**config.mk**
```make
export PLATFORM = asap7
export DESIGN_NAME = cnn_job_sched
export DESIGN_NICKNAME = d
export VERILOG_FILES = /design/src/rtl/cnn_job_sched.sv
export SDC_FILE = /design/constraint.sdc
export NUM_CORES = 1
export LEC_CHECK = 0
export ABC_CLOCK_PERIOD_IN_PS = 1046
export BUFFER_PORTS_ARGS = -buffer_cell BUFx2_ASAP7_75t_R
export CORE_MARGIN = 1
export CORE_UTILIZATION = 40
export CORNER = WC
export DETAILED_ROUTE_END_ITERATION = 6
export GPL_TIMING_DRIVEN = 0
export PLACE_DENSITY = 0.69
export SLEW_MARGIN = 15
export SYNTH_ARGS = -nofsm -noshare
export SYNTH_HDL_FRONTEND = slang
export SYNTH_SLANG_ARGS = --single-unit
```
**constraint.sdc**
```tcl
# times in ps, capacitances in fF
create_clock -name clk -period 1046 [get_ports clk]
set_input_delay 313.8 -clock clk [delete_from_list [all_inputs] [get_ports clk]]
set_output_delay 313.8 -clock clk [all_outputs]
set_load 5 [all_outputs]
```
**src/rtl/cnn_job_sched.sv**
```systemverilog
// cnn_job_sched
//   Job queue and dispatcher for the CNN accelerator. Commands {id, sel} are
//   queued in a QDEPTH-deep FIFO and dispatched one at a time, strictly in
//   FIFO order. A dispatched job pulses job_start and then waits for all of
//   its selected engines to report done. The job also ends on a DMA error or
//   when its timeout expires. Each job then returns one response word on the
//   resp_* handshake.
//
// Ports
//   clk, rst_b              clock, asynchronous active-low reset
//   cmd_valid/ready/id/sel  job request channel (ready = queue not full)
//   flush                   drop every queued, undispatched job
//   tmo_limit               per-job timeout in cycles (0 = no timeout)
//   job_start/sel/id        engine dispatch (one-cycle start pulse)
//   eng_done, dma_err       per-engine done pulses, DMA error pulse
//   resp_valid/ready/id/data response channel to cop_agent
//   busy, q_count           activity flag, occupied queue entries
//
// Response word: [7:0] status (0 OK, 1 DMA_ERR, 2 TIMEOUT, 3 BAD_SEL),
//   [15:8] mask of completed engines, [16 +: TMO_WIDTH] elapsed RUN cycles.
//
// state   | meaning
// S_IDLE  | waiting; pops the queue head when one is present
// S_DISP  | popped job latched; reject empty engine mask or dispatch
// S_START | job_start pulse, arm pending mask and elapsed counter
// S_RUN   | waiting for engine completion, DMA error or timeout
// S_RESP  | response held until resp_ready

module cnn_job_sched #(
   parameter int ID_WIDTH        = 12,
   parameter int NUM_ENG         = 4,
   parameter int QDEPTH          = 4,
   parameter int TMO_WIDTH       = 20,
   parameter int RESP_DATA_WIDTH = 64
) (
   input  logic                       clk,
   input  logic                       rst_b,
   input  logic                       cmd_valid,
   output logic                       cmd_ready,
   input  logic [ID_WIDTH-1:0]        cmd_id,
   input  logic [NUM_ENG-1:0]         cmd_sel,
   input  logic                       flush,
   input  logic [TMO_WIDTH-1:0]       tmo_limit,
   output logic                       job_start,
   output logic [NUM_ENG-1:0]         job_sel,
   output logic [ID_WIDTH-1:0]        job_id,
   input  logic [NUM_ENG-1:0]         eng_done,
   input  logic                       dma_err,
   output logic                       resp_valid,
   input  logic                       resp_ready,
   output logic [ID_WIDTH-1:0]        resp_id,
   output logic [RESP_DATA_WIDTH-1:0] resp_data,
   output logic                       busy,
   output logic [$clog2(QDEPTH):0]    q_count
);

   localparam int PW = $clog2(QDEPTH);
   localparam int CW = PW + 1;

   localparam logic [1:0] ST_OK      = 2'd0;
   localparam logic [1:0] ST_DMA_ERR = 2'd1;
   localparam logic [1:0] ST_TIMEOUT = 2'd2;
   localparam logic [1:0] ST_BAD_SEL = 2'd3;

   typedef enum logic [2:0] {
      S_IDLE,
      S_DISP,
      S_START,
      S_RUN,
      S_RESP
   } state_t;

   state_t state, state_nxt;

   logic [ID_WIDTH-1:0]  q_id  [QDEPTH];
   logic [NUM_ENG-1:0]   q_sel [QDEPTH];
   logic [PW-1:0]        wr_ptr, rd_ptr;
   logic [CW-1:0]        count;
   logic                 rdy_en;
   logic                 push, pop;

   logic [ID_WIDTH-1:0]  cur_id;
   logic [NUM_ENG-1:0]   cur_sel;
   logic [NUM_ENG-1:0]   pending, pending_nxt;
   logic [TMO_WIDTH-1:0] elapsed, elapsed_inc;
   logic                 tmo_hit;

   logic                 ld_resp;
   logic [1:0]           resp_st_nxt;
   logic [1:0]           resp_st;
   logic [NUM_ENG-1:0]   resp_mask;
   logic [TMO_WIDTH-1:0] resp_elp;

   // cmd_ready is gated by a flop so it stays low throughout reset and
   // rises only on the first clock after release.
   assign cmd_ready = rdy_en && (count != CW'(QDEPTH));
   assign push      = cmd_valid && cmd_ready && !flush;
   assign q_count   = count;
   assign busy      = (state != S_IDLE) || (count != '0);
   assign job_start = (state == S_START);
   assign resp_valid = (state == S_RESP);

   assign pending_nxt = pending & ~eng_done;
   assign elapsed_inc = (&elapsed) ? elapsed : elapsed + TMO_WIDTH'(1);
   // elapsed_inc is this cycle's count of RUN cycles, so the timeout fires
   // on the tmo_limit-th RUN cycle; saturation keeps the compare true.
   assign tmo_hit     = (tmo_limit != '0) && (elapsed_inc >= tmo_limit);

   always_ff @(posedge clk) begin
      if (push) begin
         q_id[wr_ptr]  <= cmd_id;
         q_sel[wr_ptr] <= cmd_sel;
      end
   end

   always_ff @(posedge clk or negedge rst_b) begin
      if (!rst_b) begin
         wr_ptr <= '0;
         rd_ptr <= '0;
         count  <= '0;
         rdy_en <= 1'b0;
      end else begin
         rdy_en <= 1'b1;
         if (flush) begin
            wr_ptr <= '0;
            rd_ptr <= '0;
            count  <= '0;
         end else begin
            if (push) wr_ptr <= wr_ptr + PW'(1);
            if (pop)  rd_ptr <= rd_ptr + PW'(1);
            case ({push, pop})
               2'b10:   count <= count + CW'(1);
               2'b01:   count <= count - CW'(1);
               default: count <= count;
            endcase
         end
      end
   end

   always_comb begin
      state_nxt   = state;
      pop         = 1'b0;
      ld_resp     = 1'b0;
      resp_st_nxt = ST_OK;
      case (state)
         S_IDLE: begin
            // flush wins over a pop so a flushed head is never dispatched
            if (count != '0 && !flush) begin
               pop       = 1'b1;
               state_nxt = S_DISP;
            end
         end
         S_DISP: begin
            if (cur_sel == '0) begin
               ld_resp     = 1'b1;
               resp_st_nxt = ST_BAD_SEL;
               state_nxt   = S_RESP;
            end else begin
               state_nxt = S_START;
            end
         end
         S_START: state_nxt = S_RUN;
         S_RUN: begin
            if (dma_err) begin
               ld_resp     = 1'b1;
               resp_st_nxt = ST_DMA_ERR;
               state_nxt   = S_RESP;
            end else if (pending_nxt == '0) begin
               ld_resp     = 1'b1;
               resp_st_nxt = ST_OK;
               state_nxt   = S_RESP;
            end else if (tmo_hit) begin
               ld_resp     = 1'b1;
               resp_st_nxt = ST_TIMEOUT;
               state_nxt   = S_RESP;
            end
         end
         S_RESP: begin
            if (resp_ready) state_nxt = S_IDLE;
         end
         default: state_nxt = S_IDLE;
      endcase
   end

   always_ff @(posedge clk or negedge rst_b) begin
      if (!rst_b) begin
         state     <= S_IDLE;
         cur_id    <= '0;
         cur_sel   <= '0;
         job_id    <= '0;
         job_sel   <= '0;
         pending   <= '0;
         elapsed   <= '0;
         resp_id   <= '0;
         resp_st   <= ST_OK;
         resp_mask <= '0;
         resp_elp  <= '0;
      end else begin
         state <= state_nxt;
         if (pop) begin
            cur_id  <= q_id[rd_ptr];
            cur_sel <= q_sel[rd_ptr];
         end
         if (state == S_DISP && cur_sel != '0) begin
            job_id  <= cur_id;
            job_sel <= cur_sel;
         end
         if (state == S_START) begin
            pending <= cur_sel;
            elapsed <= '0;
         end
         if (state == S_RUN) begin
            pending <= pending_nxt;
            elapsed <= elapsed_inc;
         end
         if (ld_resp) begin
            resp_id <= cur_id;
            resp_st <= resp_st_nxt;
            if (state == S_RUN) begin
               resp_mask <= cur_sel & ~pending_nxt;
               resp_elp  <= elapsed_inc;
            end else begin
               resp_mask <= '0;
               resp_elp  <= '0;
            end
         end
      end
   end

   always_comb begin
      resp_data                  = '0;
      resp_data[1:0]             = resp_st;
      resp_data[8 +: NUM_ENG]    = resp_mask;
      resp_data[16 +: TMO_WIDTH] = resp_elp;
   end

endmodule

```
== After elaboration in Yosys (flattened, before gate mapping) ==
Memories as Yosys holds them, arrays and structs flattened. A register that Yosys moved wholly into a read port is not among the register bits.
Cells that the tools add are included.

* Word-level logic and storage cells: 92
* Flip-flop bits (word level): 89
* Output and inout bits: 99
* Memories kept: 2
* Bits in writable memories: 64
* Input port bits: 46

* Bitwise operators: 4
* Reductions and logical operators: 23
* Equal/unequal tests: 10
* Mux-type cells: 34
* Magnitude comparators: 1
* $add $sub $neg: 5

{| class="wikitable"
|+ Memories
! name !! words !! bits a word !! rd ports !! clocked after memory_dff !! write ports !! RTL line !! source
|-
| q_id || 4 || 12 || 1 || 1 || 1 || 75 || <nowiki>logic [ID_WIDTH-1:0] q_id [QDEPTH];</nowiki>
|-
| q_sel || 4 || 4 || 1 || 1 || 1 || 76 || <nowiki>logic [NUM_ENG-1:0] q_sel [QDEPTH];</nowiki>
|}

{| class="wikitable"
|+ Operator list
! kind !! number
|-
| $mux W20 || 4
|-
| $mux W3 || 7
|-
| $add A20 B1 Y20 const B || 1
|-
| $ge A20 B20 Y1 || 1
|-
| $reduce_and A20 Y1 || 1
|-
| $reduce_bool A20 Y1 || 1
|-
| $mux W2 || 8
|-
| $pmux W3 S5 || 1
|-
| $mux W4 || 3
|-
| $reduce_bool A3 Y1 || 3
|-
| $and A4 B4 Y4 || 2
|-
| $logic_not A4 Y1 || 2
|-
| $mux W1 || 8
|-
| $not A4 Y4 || 2
|-
| $eq A3 B2 Y1 const B || 2
|-
| $logic_and A1 B1 Y1 || 6
|-
| $pmux W3 S2 || 1
|-
| $reduce_bool A2 Y1 || 3
|-
| $add A2 B1 Y2 const B || 2
|-
| $ne A4 B4 Y1 const B || 1
|-
| $pmux W2 S2 || 1
|-
| $reduce_bool A4 Y1 || 1
|-
| $add A3 B1 Y3 const B || 1
|-
| $eq A3 B1 Y1 const B || 1
|-
| other kinds (12) || 14
|}

== Logic depth before layout (Yosys ltp) ==
Gate-level depths: netlist (run 1).

* Depth after elaboration: 8
* Gate-level depth with buffers: 16
* Depth with buffers taken out: 10

== Worst setup path after synthesis (run 1) ==
OpenSTA, ideal clock, no wires.

* Path type: input to register
* Start point: input tmo_limit[9]
* End point: register resp_elp[13]
* Library setup time: 40.2 ps
* Path buffers: 2
* Slack: 241.5 ps
* Required time: 1,005.8 ps
* Data arrival time: 764.3 ps
* Stages on the path: 10
* Cell sequence: OR4x1 OR5x1 OR5x1 OR5x1 NAND2x1 AO21x1 BUFx6f NAND2x2 BUFx6f OAI22x1

* Word-level cells in the longest chain between the ends: 6
* Elaborated cells between the ends (all ways): 7
* Those cells by class: order compare (1); mux (4); reduce/logical (2)

{| class="wikitable"
|+ RTL lines
! what !! RTL line !! source
|-
| from (decl) || 43 || <nowiki>input logic [TMO_WIDTH-1:0] tmo_limit,</nowiki>
|-
| $ge A20 B20 Y1 / $reduce_bool A20 Y1 (equally long branches) || 107 || <nowiki>assign tmo_hit = (tmo_limit != '0) && (elapsed_inc >= tmo_limit);</nowiki>
|-
| $logic_and A1 B1 Y1 (*) || 107 ||
|-
| $mux W1 (*) || 172 || <nowiki>end else if (tmo_hit) begin</nowiki>
|-
| $mux W1 (*) || 168 || <nowiki>end else if (pending_nxt == '0) begin</nowiki>
|-
| $mux W1 (*) || 164 || <nowiki>if (dma_err) begin</nowiki>
|-
| $pmux W1 S2 (*) || 145 || <nowiki>case (state)</nowiki>
|-
| to (signal assigned) || 221 || <nowiki>resp_elp <= elapsed_inc;</nowiki>
|-
| to (decl) || 92 || <nowiki>logic [TMO_WIDTH-1:0] resp_elp;</nowiki>
|}

Every way passes the cells marked *; elsewhere a longest branch is shown, timed or not.
A chain may end at the register's enable or synchronous reset.

== Worst setup path after layout (run 1) ==
* Start point: register elapsed[7]
* End point: register resp_elp[12]

* Word-level cells in the longest chain between the ends: 8
* Elaborated cells between the ends (all ways): 10
* Those cells by class: add/sub (1); order compare (1); mux (6); reduce/logical (2)

{| class="wikitable"
|+ RTL lines
! what !! RTL line !! source
|-
| from (decl) || 85 || <nowiki>logic [TMO_WIDTH-1:0] elapsed, elapsed_inc;</nowiki>
|-
| from (signal assigned) || 214 || <nowiki>elapsed <= elapsed_inc;</nowiki>
|-
| $add A20 B1 Y20 / $reduce_and A20 Y1 (equally long branches) || 104 || <nowiki>assign elapsed_inc = (&elapsed) ? elapsed : elapsed + TMO_WIDTH'(1);</nowiki>
|-
| $mux W20 (*) || 104 ||
|-
| $ge A20 B20 Y1 || 107 ||
|-
| $logic_and A1 B1 Y1 || 107 ||
|-
| $mux W1 || 172 ||
|-
| $mux W1 || 168 ||
|-
| $mux W1 || 164 ||
|-
| $pmux W1 S2 || 145 ||
|}

Marks and branches as above.

==> metrics.yaml, run 1 <==
cts_tree: "done"
grt_pass1_wl_um: 4610
synth_area_leader_cell: "DFFASRHQNx1"
dr.max_layer_used: "M5"
path_buf_inv: 5
routedWlPerCell_um: 2.106
slew_viol_final: 0
grt_max_degree: 45
synth_seq_area_share: 0.4303
antenna_cells: 0
cap_violations: 0
rows: 67
skew_ps: 10.87
path_class: "reg -> reg"
yosys-top-cells-area: "DFFASRHQNx1 29%, DFFHQNx1 14%, OA21x2 6.0%"
clock.fmax_mhz: 1176
wl_m2_um: 1166
cts_sinks: 169
worst_path_most_repeated_cell: "OR4x1"
hold_viol_final: 0
ys_types: 43
reg2reg_depth: 15
cts_htree_levels: 4
syn_to_final_growth_pct: 18.99
ys_warn_count: 1
period_needed_ps: 850.4
worst_pin_slew_ps: 131.0
num_vias: 9810
drcViolationCount: 0
post-synth-top-area-fraction: 0.2929
route.m4.wl_um: 279
crit_fanout: 10
synth_cells: 995
cts_hold_buf: 0
synth-seq-cells: 169
synth_ff_type: "DFFASRHQNx1"
critPathCaptureType: "flop"
dieArea_um2: 417.4
grt_pass1_vias: 8976
syn_area_per_cell_um2: 0.1366
cp.arrival_ps: 941
hold_depth: 1
rsz0062_at_grt: "no"
ctsResizeCount: 0
critical_path_depth: 15
setup_tns_ps: 0
overflow: 0
worstSkewPairLatency_ps: 131
hp-class: "reg -> reg"
finalSetupViolCount: 0
most-common-layout-cells: "189 x BUFx2, 132 x INVx1, 106 x TIEHIx1, 105 x DFFASRHQNx1, 93 x NAND2x1"
nNetsFinal: 1309
gp_congestion: 0.5876
ios: 145
worstSetupStartpointType: "flop"
ir_drop_mv: 1.365
via_per_inst: 6.957
grtUsageTotal: 0.08730
die-width_um: 20.43
crit_slowest_cell: "DFFASRHQNx1"
post-cts-setup-buffers: 0
die_y_um: 20.43
period_share: 0.8130
status: "finished clean"
clockRootBuffer: "BUFx4"
path_delay_family: "simple AND/OR/NAND/NOR gates"
power_density_nw_per_um2: 3845
slew_headroom: 0.5905
placed_cells_incl_taps: 1378
synthArstFlopShare: 0.6213
place_hpwl_um: 2262
total_leakage_power_uw: 1.821
clk_pin_slew_ps: 28
core_um2: 332.1
syn_area_um2: 135.9
start_util: 0.4091
path_cells: "OR4x1 -> BUFx3 -> OR2x2 -> BUFx6f -> OR3x1 -> BUFx3 -> AND3x1 -> OR4x1 -> OR4x1 -> AO31x2 -> AO21x1 -> AND2x2 -> BUFx6f -> BUFx12f -> OAI22x1"
dr_wl_m3_um: 1418
final_common_cell: "BUFx2"
stdcell_count: 1410
dr.pass1.iters: 4
wl_um: 2970
clk_path_buf_depth: 2
port-buffer-count: 105
critPathMaxStageDelay_ps: 132
first_iter_violations: 220
numCtsBuffers: 17
ant_nets: 0
final_core_util: 0.4868
required_ps: 1137
drive_gt1_frac: 0.3456
kinds of logic after synthesis:
| logic type | count (synthesis) | synth area share |
|---|---|---|
| buffers and inverters | 230 | 0.1023 |
| AOI/OAI and AO/OA | 285 | 0.2485 |
| DFF | 169 | 0.4303 |
| adders and majority gates | 3 | 0.002897 |
| xor gates and xnor gates | 14 | 0.01652 |
| other | 2 | 0.0006438 |
| and+or+nand+nor | 292 | 0.1989 |
worst register-to-register path, delay by kind of cell (launching register included):
kind	cells	stage delay (ps)
buffers and inverters	5	204
AND/OR/NAND/NOR	7	374
AO/OA/AOI/OAI	3	103
flip-flops	1	132
cell usage after synthesis (2+ instances only):
master	number
BUFx3	3
AO31x2	4
AND4x1	4
OR2x2	14
AOI21x1	36
NAND2x1	93
OAI21x1	12
AND3x1	28
OA22x2	3
AO222x2	2
OA31x2	7
NAND3x1	6
AO221x1	3
OA21x2	80
BUFx12f	2
AND5x1	2
BUFx6f	7
XNOR2x2	13
AND2x2	35
OR5x1	8
OR4x1	24
OR3x1	34
MAJx2	3
BUFx2	85
INVx1	132
OAI22x1	44
NOR3x1	4
AO32x1	5
DFFASRHQNx1	105
OA211x2	38
AO21x1	46
DFFHQNx1	64
NOR2x1	39
sequential cells by signal, summed over array words and instances (netlist names), 3 cells and up:
register / flops
resp_elp: 20
resp_id: 12
state: 3
cur_sel: 4
q_count: 3
cur_id: 12
elapsed: 20
pending: 4
job_id: 12
job_sel: 4
resp_mask: 4
q_sel: 16
q_id: 48
stage by stage:
step                      total power, µW  hold slack [ps]  worst slack, ps  cell area [µm²]
after global routing                643.3            85.14            179.0            161.7
after global placement              479.5            82.79            154.0            153.7
after detailed placement            482.2            83.07            154.2            154.5
after CTS                           624.0            82.75            201.8            161.7
final                               621.7            81.95            195.6            161.7
after floorplan                     430.2            79.67            241.5            142.1
layer usage:
metal | vias up | track usage
M5 | 0 | 0.02332
M4 | 104 | 0.02614
M3 | 572 | 0.1710
M7 | - | 0
M1 | 3729 | -
M6 | 0 | 0
M2 | 5405 | 0.2075
layout make-up:
cell class | instances | area (µm²)
Sequential cell | 169 | 58.47
Fill cell | 1714 | 170.4
Multi-Input combinational cell | 594 | 63.44
Tie cell | 144 | 6.299
Inverter | 132 | 5.774
Clock buffer | 19 | 4.243
Timing Repair Buffer | 107 | 8.486
Clock inverter | 13 | 2.960
Buffer | 98 | 8.121
Tap cell | 134 | 3.907
report_power, final:
group          internal (µW)  switching (µW)  total, µW
registers                198            33.4        232
clock network           75.6            67.6        143
logic                    108             138        247
total                    381             239        622
path summary, 6_finish.rpt:
kind                                  start      endpoint  slack [ps]
worst max-delay path             elapsed[7]  resp_elp[12]         196
worst min-delay path            resp_elp[4]   resp_elp[4]          82
worst max register to register   elapsed[7]  resp_elp[12]         196
worst min register to register  resp_elp[4]   resp_elp[4]          82
max in group asynchronous             rst_b    job_id[11]         740
min in group asynchronous             rst_b    elapsed[9]         180
Note: power is estimated with default switching activity, not from simulation.
==> run 2, diff against run 1 <==
ABC_AREA = 1   (was default)
ABC_CLOCK_PERIOD_IN_PS = 795   (was 1046)
clock period = 795 ps   (was 1046 ps; I/O delays follow)
==> metrics.yaml, run 2 <==
worst_pin_slew_ps: 154.3  # +23.23 ps
grtUsageTotal: 0.08090  # -0.006400
place_hpwl_um: 2242  # -0.91%
dpl_worst_slack_ps: 19.02  # -135.2 ps
ctsResizeCount: 0  # unchanged
cts_htree_levels: 4  # unchanged
numCtsBuffers: 17  # unchanged
clockRootBuffer: "BUFx4"
gp_congestion: 0.5512  # -6.2%
grtUsagem3: 0.1756  # +0.004675
busiest_layer: "M2"
yosys-top-cells-area: "DFFASRHQNx1 29%, DFFHQNx1 14%, AO21x1 9.5%"
synth_cells: 1069  # +7.4%
synth_ff_type: "DFFASRHQNx1"
setup_tns_ps: 0  # unchanged
yosysMostFrequentCell: "INVx1"
ys_types: 35  # -19%
grt_util_m4: 0.01594  # -0.01020
rsz0062_at_grt: "no"
synth_area_leader_cell: "DFFASRHQNx1"
path_class: "reg -> reg"
synth-seq-cells: 169  # unchanged
cts_sinks: 169  # unchanged
critPathCaptureType: "flop"
cts_tree: "done"
cp.arrival_ps: 854  # -87 ps
fillers: 1792  # +4.6%
slew_viol_final: 0  # unchanged
dieArea_um2: 422.5  # +1.2%
finalSetupViolCount: 0  # unchanged
setup_slack_ps: 31.76  # -163.8 ps
drive_gt1_frac: 0.2504  # -0.09524
largest_register_ffs: 48  # unchanged
worst_path_most_repeated_cell: "BUFx6f"
syn_to_final_growth_pct: 19.51
cts_hold_buf: 0  # unchanged
m2_usage: 0.1814  # -0.02601
ios: 145  # unchanged
synth_commonest_cells: "159 x INVx1, 149 x AO21x1, 143 x NOR2x1"
path_cells: "NOR2x1 -> NAND2x2 -> NOR2x2 -> NAND3x2 -> BUFx6f -> BUFx12f -> OAI21x1 -> XOR2x2 -> NOR3x1 -> NAND2x1 -> AOI21x1 -> OAI21x1 -> BUFx6f -> BUFx6f -> AOI211x1 -> NOR2x1"
ant_nets: 0  # unchanged
overflow: 0  # unchanged
die_y_um: 20.56  # +0.61%
largest_register: "q_id"
status: "finished clean"
period_share: 0.9601  # +0.1470
clk_pin_slew_ps: 28  # about the same
hold_slack_ps: 81.01  # -0.9382 ps
wl_um: 2797  # -5.8%
synth_seq_area_share: 0.4245  # -0.005784
syn_area_um2: 137.7  # +1.4%
ir_drop_mv: 1.916  # +40%
r2r_slack_ps: 32  # -164 ps
crit_slowest_cell: "DFFASRHQNx1"
grt_pass1_wl_um: 4438  # -3.7%
num_vias: 9485  # -3.3%
port-buffer-count: 106  # +0.95%
worstSetupStartpointType: "flop"
antenna_cells: 0  # unchanged
synthArstFlopShare: 0.6213  # unchanged
clock.fmax_mhz: 1310  # +11%
worstSkewPairLatency_ps: 126  # -4 ps
total_leakage_power_uw: 1.824  # +0.16%
most-common-layout-cells: "188 x BUFx2, 159 x INVx1, 149 x AO21x1, 143 x NOR2x1, 106 x TIEHIx1"
post-cts-setup-buffers: 0  # unchanged
routedWlPerCell_um: 1.872  # -11%
hold_viol_final: 0  # unchanged
crit_fanout: 10  # unchanged
start_util: 0.4050  # -0.004100
grt_max_degree: 49  # +8.9%
via_per_inst: 6.349  # -8.7%
top_regs: "q_id: 48 flops, elapsed: 20 flops, resp_elp: 20 flops"
p_total_uw: 838.6  # +35%
die-width_um: 20.56  # +0.61%
drcViolationCount: 0  # unchanged
final_core_util: 0.4841  # -0.002780
nNetsFinal: 1391  # +6.3%
grt_pass1_vias: 8773  # -2.3%
dr.pass1.iters: 4  # unchanged
ys_warn_count: 1  # unchanged
required_ps: 886  # -251 ps
clk_path_buf_depth: 2  # unchanged
skew_ps: 9.230  # -1.641 ps
power_density_nw_per_um2: 5095  # +33%
core_um2: 340.1  # +2.4%
period_needed_ps: 763.2  # -87.19 ps
hp-class: "reg -> reg"
slew_headroom: 0.5180  # -0.07259
cap_violations: 0  # unchanged
syn_area_per_cell_um2: 0.1288  # -5.7%
post-synth-top-area-fraction: 0.2890  # -0.003938
first_iter_violations: 102  # -54%
final_common_cell: "BUFx2"
rows: 68  # +1.5%
critPathMaxStageDelay_ps: 114  # -18 ps
-- run 2: changes by cell type in the layout (fill, tap and decap cells not counted), moves of 16 or more --
cell,change
AO21x1,+103
AOI211x1,+16
OA211x2,-38
NOR2x1,+104
OR3x1,-33
OR4x1,-22
OAI21x1,+40
INVx1,+27
OAI22x1,-43
OA21x2,-41
-- run 2: cells by family (layout without fill, tap and decap cells) --
family,after synthesis,after routing,synth area share
and+or+nand+nor,335,335,0.2278
AOI/OAI and AO/OA,302,302,0.2284
buffers and inverters,245,392,0.1011
DFF,169,169,0.4245
xor gates and xnor gates,11,11,0.01281
adders and majority gates,5,5,0.004763
other,2,144,0.0006351
-- run 2: final cells by class --
class	instances	area, µm²	area share
clock buffers	18	3.805	0.02312
plain buffers	86	6.969	0.04234
clock inverters	14	3.703	0.02250
tie cells	144	6.299	0.03826
multi-input cells	653	65.26	0.3965
inverters	159	6.955	0.04225
well taps	136	3.966	0.02409
flip-flops and latches	169	58.47	0.3552
repair buffers	115	9.185	0.05580
-- run 2: critical path, delay by kind of cell (launching register included) --
kind | cells | cell delay, ps
AOI/OAI and AO/OA | 4 | 123
xor gates and xnor gates | 1 | 59
buffers and inverters | 4 | 160
DFF | 1 | 114
and+or+nand+nor | 7 | 264
-- run 2: report_power, final --
part | switching, µW | leakage, µW | internal (µW)
clock network | 89.8 | 0.110 | 90.8
logic | 205 | 1.27 | 146
registers | 36.9 | 0.443 | 268
total | 332 | 1.82 | 505
-- run 2: stage by stage --
stage | cells | instance area (µm²)
global route | 1494 | 164.6
CTS | 1487 | 164.0
detailed placement | 1455 | 156.5
floorplan | 1211 | 143.9
finish | 1494 | 164.6
global placement | 1453 | 155.6
-- run 2: routing by layer --
layer,wire length (µm),part of all wire
M7,0,0
M6,0,0
M5,75,0.027
M4,189,0.068
M3,1471,0.53
M2,1061,0.38
-- run 2: final timing paths --
kind / startpoint / endpoint / depth (start not counted)
hold / removal: resp_elp[17] / resp_elp[17] / 1
max in group asynchronous: rst_b / wr_ptr[1] / 3
min in group asynchronous: rst_b / resp_elp[5] / 1
setup / recovery: elapsed[2] / resp_mask[2] / 16
hold reg to reg: resp_elp[17] / resp_elp[17] / 1
setup reg to reg: elapsed[2] / resp_mask[2] / 16
==> run 3, diff against run 2 <==
ABC_AREA = default   (was 1)
==> metrics.yaml, run 3 (synthesis results as in run 1) <==
hold_depth: 1  # unchanged
largest_register: "q_id"
path_class: "reg -> reg"
worst_path_most_repeated_cell: "OR4x1"
r2r_slack_ps: 17  # -15 ps
worstSkewPairLatency_ps: 131  # +5 ps
total_leakage_power_uw: 1.889  # +3.5%
path_buf_inv: 5  # +1
drive_gt1_frac: 0.3585  # +0.1082
cp.arrival_ps: 872  # +19 ps
rsz0062_at_grt: "no"
rows: 67  # -1.5%
crit_slowest_cell: "DFFASRHQNx1"
cts_htree_levels: 4  # unchanged
swShare: 0.3834  # -0.01227
place_area_um2: 154.5  # -1.3%
gp_congestion: 0.5876  # +6.6%
final_area_um2: 164.2  # -0.23%
cts_hold_buf: 0  # unchanged
slew_viol_final: 0  # unchanged
clk_pin_slew_ps: 28  # about the same
start_util: 0.4091  # +0.004100
port-buffer-count: 105  # -0.94%
place_hpwl_um: 2262  # +0.92%
slew_headroom: 0.5624  # +0.04443
final_core_util: 0.4945  # +0.01042
via_per_inst: 6.926  # +9.1%
drcViolationCount: 0  # unchanged
die_y_um: 20.43  # -0.61%
num_vias: 9911  # +4.5%
final_common_cell: "BUFx2"
critPathMaxStageDelay_ps: 87  # -27 ps
die-width_um: 20.43  # -0.61%
cap_violations: 0  # unchanged
status: "finished clean"
ant_nets: 0  # unchanged
reg2reg_depth: 15  # -1
core_um2: 332.1  # -2.3%
critPathCaptureType: "flop"
top_regs: "q_id: 48 flops, elapsed: 20 flops, resp_elp: 20 flops"
r2r-start: "elapsed[6]"
hold_slack_ps: 81.57  # +0.5622 ps
path_cells: "BUFx3 -> OR4x1 -> BUFx6f -> OR2x6 -> OR3x1 -> BUFx3 -> AO32x1 -> OR4x1 -> OR4x1 -> AO31x2 -> AO21x1 -> BUFx6f -> BUFx2 -> AND3x1 -> AOI21x1"
first_iter_violations: 233  # +130%
timing.rr.end: "resp_id[4]"
nNetsFinal: 1330  # -4.4%
syn_to_final_growth_pct: 20.86
skew_ps: 11.08  # +1.854 ps
hold_viol_final: 0  # unchanged
min_to: "resp_elp[4]"
grtUsageTotal: 0.08832  # +0.007422
cts_sinks: 169  # unchanged
p_int_uw: 506.3  # +0.26%
power_frac_seq: 0.368  # +0.004
dieArea_um2: 417.4  # -1.2%
ir_drop_mv: 1.798  # -6.2%
largest_register_ffs: 48  # unchanged
required_ps: 890  # +4 ps
clockPowerShare: 0.229  # +0.013
period_share: 0.9786  # +0.01850
dr.pass1.iters: 4  # unchanged
path_delay_family: "simple AND/OR/NAND/NOR gates"
grt_pass1_wl_um: 4661  # +5.0%
critical_path_depth: 15  # -1
worstSetupStartpointType: "flop"
ios: 145  # unchanged
cts_tree: "done"
antenna_cells: 0  # unchanged
power_switching_uw: 316.0  # -4.8%
power_density_nw_per_um2: 5018  # -1.5%
clk_path_buf_depth: 2  # unchanged
worst_pin_slew_ps: 140.0  # -14.22 ps
grt_pass1_vias: 9099  # +3.7%
finalSetupViolCount: 0  # unchanged
clockRootBuffer: "BUFx4"
numCtsBuffers: 17  # unchanged
grt_max_degree: 45  # -8.2%
hold_start: "resp_elp[4]"
clock.fmax_mhz: 1285  # -1.9%
crit_fanout: 6  # -4
routedWlPerCell_um: 2.105  # +12%
hp-class: "reg -> reg"
most-common-layout-cells: "201 x BUFx2, 132 x INVx1, 106 x TIEHIx1, 105 x DFFASRHQNx1, 93 x NAND2x1"
wl_um: 3012  # +7.7%
setup_tns_ps: 0  # unchanged
period_needed_ps: 777.9  # +14.70 ps
overflow: 0  # unchanged
pwr-share-comb: 0.403  # -0.017
-- run 3: cell types whose count changed in the layout (fill, tap and decap cells not counted), moves of 27 or more --
cell,change
INVx1,-27
OA21x2,+41
OR3x1,+33
NOR2x1,-105
AO21x1,-103
OAI22x1,+43
OA211x2,+38
OAI21x1,-40
-- run 3: per-stage QoR --
step                      total power (µW)  std cells  setup WS, ps
after floorplan                      565.5       1137         24.90
after global placement               630.3       1376        -38.12
after detailed placement             633.9       1378        -40.70
after CTS                            826.1       1426         2.020
after global routing                 852.8       1431        0.2855
final                                824.2       1431         17.05
-- run 3: cell type report --
cell class / instances / area, µm²
buffer: 94 / 8.063
clock buffer: 19 / 4.243
clock inverter: 13 / 2.960
fill: 1712 / 167.9
inverter: 132 / 5.774
multi-input combinational: 594 / 63.76
sequential: 169 / 58.47
tap: 134 / 3.907
tie: 144 / 6.299
timing repair buffer: 132 / 10.76
-- run 3: metal layers --
metal  wire length (µm)  track usage  up-vias
M5                  110      0.02441        0
M7                    0            0        -
M2                 1175       0.2086     5450
M6                    0            0        0
M4                  288      0.02604      106
M3                 1437       0.1737      584
M1                    -            -     3771
-- run 3: worst max-delay path by stage --
stage	endpoint	startpoint	slack [ps]
floorplan	resp_elp[14]	elapsed[5]	25
detailed placement	resp_elp[14]	elapsed[5]	-41
global route	resp_elp[10]	elapsed[15]	0.3
CTS	resp_elp[12]	elapsed[1]	2
finish	resp_id[4]	elapsed[6]	17
global placement	resp_elp[7]	elapsed[5]	-38
-- run 3: repair_timing --
action | CTS | global route
pin swaps | 7 | 5
setup buffers | 17 | 4
gates cloned | 1 | 3
resized for setup | 12 | 14
endpoints found under the setup margin | 39 | 37
-- run 3: power by group through the flow --
stage                     Combinational (µW)  Clock (µW)  Sequential (µW)
after CTS                                332         191              303
after floorplan                          263           0              302
after detailed placement                 324           0              310
final                                    332         189              303
after global placement                   321           0              310
after global routing                     348         198              307
